[src/rtl/sipo_collect.sv]
// Serial-in/parallel-out word collector: packs WIDTH accepted bits into a word
// and presents it on a valid/ready output, double-buffered against the shift reg.
module sipo_collect #(
  parameter int unsigned WIDTH     = 8,
  parameter bit          MSB_FIRST = 1'b1,
  localparam int unsigned CW       = $clog2(WIDTH)
) (
  input  logic             clk,
  input  logic             rst,
  input  logic             clear,
  input  logic             in_valid,
  input  logic             in_bit,
  output logic             in_ready,
  output logic             out_valid,
  output logic [WIDTH-1:0] out_data,
  input  logic             out_ready,
  output logic [CW-1:0]    bit_cnt
);

  localparam logic [CW-1:0] LAST = CW'(WIDTH - 1);

  logic [WIDTH-1:0] sr_q,   sr_d;
  logic [WIDTH-1:0] data_q, data_d;
  logic             vld_q,  vld_d;
  logic [CW-1:0]    cnt_q,  cnt_d;

  logic             last_bit;
  logic             acc_in;
  logic             out_take;
  logic             complete;
  logic [WIDTH-1:0] shifted;

  assign last_bit = (cnt_q == LAST);
  // Only the word-completing bit can be blocked, and only by a full, unread output reg.
  assign in_ready = !(last_bit && vld_q && !out_ready);
  assign acc_in   = in_valid && in_ready;
  assign out_take = vld_q && out_ready;
  assign complete = acc_in && last_bit && !clear;

  always_comb begin
    shifted = MSB_FIRST ? {sr_q[WIDTH-2:0], in_bit} : {in_bit, sr_q[WIDTH-1:1]};
  end

  always_comb begin
    sr_d   = sr_q;
    cnt_d  = cnt_q;
    data_d = data_q;
    vld_d  = vld_q;
    if (clear) begin
      sr_d  = '0;
      cnt_d = '0;
    end else if (acc_in) begin
      if (last_bit) begin
        data_d = shifted;
        sr_d   = '0;
        cnt_d  = '0;
      end else begin
        sr_d  = shifted;
        cnt_d = cnt_q + CW'(1);
      end
    end
    // A completing word overrides the take so back-to-back words see no bubble.
    if (out_take) vld_d = 1'b0;
    if (complete) vld_d = 1'b1;
  end

  always_ff @(posedge clk) begin
    if (rst) begin
      sr_q   <= '0;
      cnt_q  <= '0;
      data_q <= '0;
      vld_q  <= 1'b0;
    end else begin
      sr_q   <= sr_d;
      cnt_q  <= cnt_d;
      data_q <= data_d;
      vld_q  <= vld_d;
    end
  end

  assign out_valid = vld_q;
  assign out_data  = data_q;
  assign bit_cnt   = cnt_q;

endmodule

[config.mk]
export PLATFORM = ihp-sg13g2
export DESIGN_NAME = sipo_collect
export DESIGN_NICKNAME = d
export VERILOG_FILES = /design/src/rtl/sipo_collect.sv
export SDC_FILE = /design/constraint.sdc
export NUM_CORES = 1
export LEC_CHECK = 0
export ABC_CLOCK_PERIOD_IN_PS = 1100
export CORE_ASPECT_RATIO = 0.7
export CORE_MARGIN = 25
export CORE_UTILIZATION = 30
export CTS_CLUSTER_SIZE = 6
export DETAILED_ROUTE_END_ITERATION = 8
export DONT_BUFFER_PORTS = 1
export PLACE_DENSITY = 0.52
export RECOVER_POWER = 100
export SYNTH_ARGS = -nofsm -noshare
export SYNTH_HDL_FRONTEND = slang
export SYNTH_SLANG_ARGS = --single-unit
[constraint.sdc]
create_clock -name clk -period 1.1 [get_ports clk]
set_clock_uncertainty 0.1 [all_clocks]
set_input_delay 0.11 -clock clk [delete_from_list [all_inputs] [get_ports clk]]
set_output_delay 0.11 -clock clk [all_outputs]
set_load 0.005 [all_outputs]
==> results of run 1 <==
[placed cells by master (no fill, tap or decap), drive strengths merged]
cell	n
nor3	2
tiehi	19
mux2	15
a21oi	11
dfrbpq	19
nor2b	18
nand2	10
buf	15
inv	1
nand3b	7
nor2	3
and3	4
or2	2
nand2b	8
dlygate4sd3	6
[logic make-up (layout without fill, tap and decap cells)]
group	after synthesis	after routing	synth area share
buffers and inverters	8	22	0.0564
AOI/OAI and AO/OA	11	11	0.0517
DFF	19	19	0.483
other	1	19	0.00376
muxes	15	15	0.141
and+or+nand+nor	54	54	0.264
[what timing repair did]
item	4_1_cts	5_1_grt
hold endpoints to repair	17	0
endpoints found under the setup margin	0	11
resized for setup	0	2
hold buffers	6	0
[sequential cells by signal, summed over array words and instances, names as in the netlist]
signal	cells
bit_cnt	3
out_data	8
out_valid	1
sr_q	7
[layout make-up]
type | count | area share
Clock buffer | 5 | 0.0329
Clock inverter | 1 | 0.00247
Multi-Input combinational cell | 80 | 0.400
Sequential cell | 19 | 0.422
Tie cell | 19 | 0.0626
Timing Repair Buffer | 16 | 0.0798
[worst paths after layout]
path	startpoint	end	slack (ps)	cells past startpoint
worst max-delay path	rst	out_data[5]	50	5
worst min-delay path	in_bit	out_data[0]	20	2
worst max register to register	bit_cnt[1]	out_data[3]	80	4
worst min register to register	sr_q[6]	sr_q[6]	230	2
[per-layer routing]
| layer | share of wire | global-route usage |
|---|---|---|
| Metal5 | 0 | 0 |
| Metal4 | 0.016 | 0 |
| Metal2 | 0.52 | 0.0739 |
| Metal3 | 0.46 | 0.0488 |
[worst max-delay path, cell delays in order]
cell           delay [ps]
dlygate4sd3_1         400
buf_2                 150
buf_1                 180
nor2b_1                70
mux2_1                110
[power groups by stage]
| stage | clock, mW | combinational, mW | sequential, mW |
|---|---|---|---|
| after global placement | 0 | 0.0311 | 0.949 |
| after global routing | 0.378 | 0.0631 | 0.937 |
| final | 0.337 | 0.0574 | 0.938 |
| after floorplan | 0 | 0.0391 | 0.950 |
| after detailed placement | 0 | 0.0317 | 0.950 |
| after CTS | 0.351 | 0.0536 | 0.937 |
[stage by stage]
stage / total power [mW] / cell area, um^2 / std cells
2_1_floorplan: 0.989 / 2060 / 126
3_3_place_gp: 0.981 / 2010 / 125
3_5_place_dp: 0.981 / 2010 / 125
4_1_cts: 1.34 / 2180 / 137
5_1_grt: 1.38 / 2200 / 140
6_report: 1.33 / 2200 / 140
==> flow_summary.json, run 1 <==
{
  "rows": 17,
  "metal3_length_um": 1680,
  "p_switching_mw": 0.196,
  "vias_per_cell": 5.64,
  "start_util": 0.316,
  "holdWs_ps": 16.7,
  "wire_per_inst_um": 26.1,
  "drt_iter0_drc": 44,
  "grt_first_pass_wirelength_um": 5430,
  "pwr-share-clk": 0.253,
  "clock-sinks": 19,
  "diodes": 0,
  "drive_gt1_frac": 0.0714,
  "power_density_nw_per_um2": 604,
  "grt_pass1_vias": 788,
  "hold_class": "in2reg",
  "setup_tns_ps": 0,
  "port_buffers": 0,
  "ctsHtreeMaxLevel": 2,
  "synth_top_area_cell": "dfrbpq_1",
  "finalWorstSetupSlack_ps": 53.5,
  "synth_area_leaders": "dfrbpq_1 48%, mux2_1 14%, nor2b_1 8.0%",
  "drv_fanout": 0,
  "synth.most_common_cell": "dfrbpq_1",
  "wirelength_um": 3650,
  "p_leak_nw": 250,
  "place_ws_ps": 27.5,
  "fillerInstances": 401,
  "cp.required_ps": 1080,
  "critPathMaxFanout": 8,
  "core_area_um2": 6110,
  "grt_max_degree": 18,
  "grt_overflow_total": 0,
  "place.gp.congestion": 0.480,
  "area_growth_pct": 14.3,
  "grt_setup_unrepaired": "false",
  "yosysTopAreaCellShare": 0.483,
  "via_count": 790,
  "layout_min_cycle_time_ps": 1050,
  "syn_avg_cell_area_um2": 17.9,
  "fin_nets": 147,
  "die_area_um2": 17100,
  "cts_root_buf": "buf_4",
  "netlist_area_um2": 1930,
  "cts_tree": "done",
  "fmax_mhz": 956,
  "synth_seq_area_share": 0.483,
  "antenna_left": 0,
  "setup_viol": 0,
  "dr.pass1.iters": 4,
  "synthFlopType": "dfrbpq_1",
  "synth_cell_type_count": 18,
  "worst_pin_slew_ps": 155,
  "utilization": 0.361,
  "cap_violations": 0,
  "finalHoldViolations": 0,
  "finalCritPeriodShare": 0.951,
  "slew_viol_final": 0,
  "dpl.hpwl_um": 2410,
  "routed-wl-metal4_um": 59,
  "grt_antenna_before_repair": 0,
  "crit_type": "in2reg",
  "io_pins": 19,
  "synth_seq_cells": 19,
  "worstSetupStartpointType": "primary input",
  "dieWidth_um": 146,
  "arrival_ps": 1020,
  "track_usage": 0.0300,
  "status": "finished clean",
  "pwr-share-comb": 0.043,
  "clock_latency_ps": 190,
  "vdd_drop_max_mv": 2.81,
  "cp-end-kind": "flop",
  "multiInputGateArea_um2": 882,
  "synthTopCellsByCount": "19 x dfrbpq_1, 17 x nor2b_1, 15 x mux2_1, 11 x a21oi_1, 10 x nand2_1",
  "slew_headroom": 0.938,
  "route.detailed.drc": 0,
  "clockBufferDepth": 2,
  "postCtsSetupRepairBufs": 0,
  "syn_inst": 108,
  "ys_warn_count": 1,
  "cts-buffers-inserted": 5,
  "swShare": 0.147,
  "tap_cells": 0,
  "pwr-share-seq": 0.704,
  "fp.dieH_um": 117,
  "p_int_mw": 1.14,
  "regArea_um2": 931,
  "wl_metal2_um": 1910,
  "clk_pin_slew_ps": 40
}
Note: power is estimated with default switching activity, not from simulation.
==> run 2, diff against run 1 <==
--- a/config.mk
+++ b/config.mk
@@ -14,6 +14,7 @@
 export DONT_BUFFER_PORTS = 1
 export PLACE_DENSITY = 0.52
 export RECOVER_POWER = 100
+export SETUP_SLACK_MARGIN = 0.15
 export SYNTH_ARGS = -nofsm -noshare
 export SYNTH_HDL_FRONTEND = slang
 export SYNTH_SLANG_ARGS = --single-unit
==> run 2 against run 1 <==
Largest cell class unchanged. Sequential share of layout area down 1.2 points. Combinational power increased by 2%. Register-to-register slack gained 40 ps. Clock-buffer cell count up 2.
==> flow_summary.json, run 2 (synthesis gave the netlist of run 1 again) <==
{
  "port_buffers": 0,
  "grt_overflow_total": 0,
  "worstSetupStartpointType": "flop",
  "p_switching_mw": 0.201,
  "r2r_cells": 4,
  "clockBufferDepth": 2,
  "use_metal4": 0,
  "place_ws_ps": 36.4,
  "route.detailed.drc": 0,
  "dpl.hpwl_um": 2310,
  "hold_path_depth": 3,
  "slew_headroom": 0.930,
  "layout_min_cycle_time_ps": 978,
  "slew_viol_final": 0,
  "status": "finished clean",
  "pwr-share-comb": 0.043,
  "clock-sinks": 19,
  "clk_pin_slew_ps": 50,
  "hold_class": "in2reg",
  "rows": 17,
  "grt_antenna_before_repair": 0,
  "antenna_left": 0,
  "grt_setup_unrepaired": "true",
  "vias_per_cell": 5.41,
  "cts_tree": "done",
  "wire_per_inst_um": 24.1,
  "cap_violations": 0,
  "drv_fanout": 0,
  "dieWidth_um": 146,
  "cts-buffers-inserted": 5,
  "holdPathEnd": "bit_cnt[1]",
  "dr.pass1.iters": 4,
  "grt_pass1_vias": 841,
  "area_growth_pct": 18.0,
  "pwr-share-seq": 0.690,
  "setup_tns_ps": 0,
  "r2r_setup_slack_ps": 120,
  "ctsHtreeMaxLevel": 2,
  "grt_first_pass_wirelength_um": 5410,
  "die_area_um2": 17100,
  "fp.dieH_um": 117,
  "cts_root_buf": "buf_4",
  "arrival_ps": 950,
  "vdd_drop_max_mv": 2.65,
  "clock_latency_ps": 190,
  "layout_commonest_cell": "tiehi",
  "reg2reg_from": "bit_cnt[2]",
  "setup_viol": 0,
  "cp_common_cell": "and3_1",
  "start_util": 0.316,
  "crit_type": "reg2reg",
  "power.total_mw": 1.36,
  "p_leak_nw": 249,
  "grt_busiest_layer": "Metal2",
  "cp_top_family": "simple AND/OR/NAND/NOR gates",
  "finalWorstSetupSlack_ps": 122,
  "use_metal2": 0.0701,
  "path_cells": "and3_1 > and3_1 > buf_8 > mux2_1",
  "power_density_nw_per_um2": 598,
  "fmax_mhz": 1020,
  "finalCritPeriodShare": 0.889,
  "largest_register_ffs": 8,
  "wirelength_um": 3440,
  "r2r-end": "out_data[4]",
  "p_int_mw": 1.16,
  "fin_nets": 148,
  "pwr-share-clk": 0.267,
  "cp.required_ps": 1070,
  "place.gp.congestion": 0.481,
  "grt_max_degree": 18,
  "critPathBufInv": 1,
  "crit_path_top_delay_cell": "dfrbpq_1",
  "worst_pin_slew_ps": 175,
  "io_pins": 19,
  "cp-end-kind": "flop",
  "critPathMaxFanout": 8,
  "cp_slowest_stage_delay_ps": 190,
  "swShare": 0.148,
  "diodes": 0,
  "via_count": 774,
  "track_usage": 0.0291,
  "final_cell_mix": "19 x tiehi, 18 x dfrbpq_1, 16 x nor2b_1",
  "drt_iter0_drc": 38,
  "core_area_um2": 6110,
  "use_metal3": 0.0488,
  "utilization": 0.373,
  "tap_cells": 0,
  "drive_gt1_frac": 0.0909,
  "hold_start": "in_valid",
  "finalHoldViolations": 0
}
run 2: repair_timing:
item,in CTS,in global routing
pin swaps,1,3
endpoints found under the setup margin,15,17
hold endpoints to repair,18,1
resized for setup,4,11
hold buffers,5,1
setup buffers,1,0
run 2: worst min-delay path: stages:
cell	delay, ps
a21oi_1	60
or2_1	70
a21oi_1	30
run 2: how the worst max path moves through the flow:
stage	cells after the start	slack (ps)	endpoint	startpoint
after floorplan	4	170	out_data[0]	bit_cnt[2]
after detailed placement	4	40	sr_q[1]	bit_cnt[1]
after CTS	4	140	sr_q[1]	bit_cnt[2]
after global placement	4	60	sr_q[2]	bit_cnt[1]
final	4	120	out_data[4]	bit_cnt[2]
after global routing	4	60	sr_q[1]	out_valid
run 2: cell type report:
type                            count  area, um^2
Tie cell                           19         138
Timing Repair Buffer               17         227
Sequential cell                    19         933
Multi-Input combinational cell     80         885
Clock inverter                      1        5.44
Clock buffer                        7        87.1
Fill cell                         390        3830
run 2: power by group through the flow:
| stage | registers, mW | logic (mW) | clock network (mW) |
|---|---|---|---|
| after global routing | 0.937 | 0.0666 | 0.412 |
| after CTS | 0.938 | 0.0510 | 0.382 |
| after floorplan | 0.951 | 0.0391 | 0 |
| after global placement | 0.950 | 0.0311 | 0 |
| final | 0.938 | 0.0588 | 0.363 |
| after detailed placement | 0.950 | 0.0313 | 0 |
run 2: stage by stage:
| stage | std cells | hold slack [ps] | cell area (um^2) |
|---|---|---|---|
| 5_1_grt | 143 | 4.79 | 2280 |
| 2_1_floorplan | 126 | 158 | 2060 |
| 4_1_cts | 139 | -26.3 | 2210 |
| 3_5_place_dp | 125 | 82.1 | 2010 |
| 3_3_place_gp | 125 | 84.5 | 2010 |
| 6_report | 143 | 11.4 | 2280 |
run 2: metal layers:
layer / routed length (um) / up-vias
Metal5: 0 / -
Metal1: - / 429
Metal2: 1740 / 341
Metal4: 13 / 0
Metal3: 1690 / 4
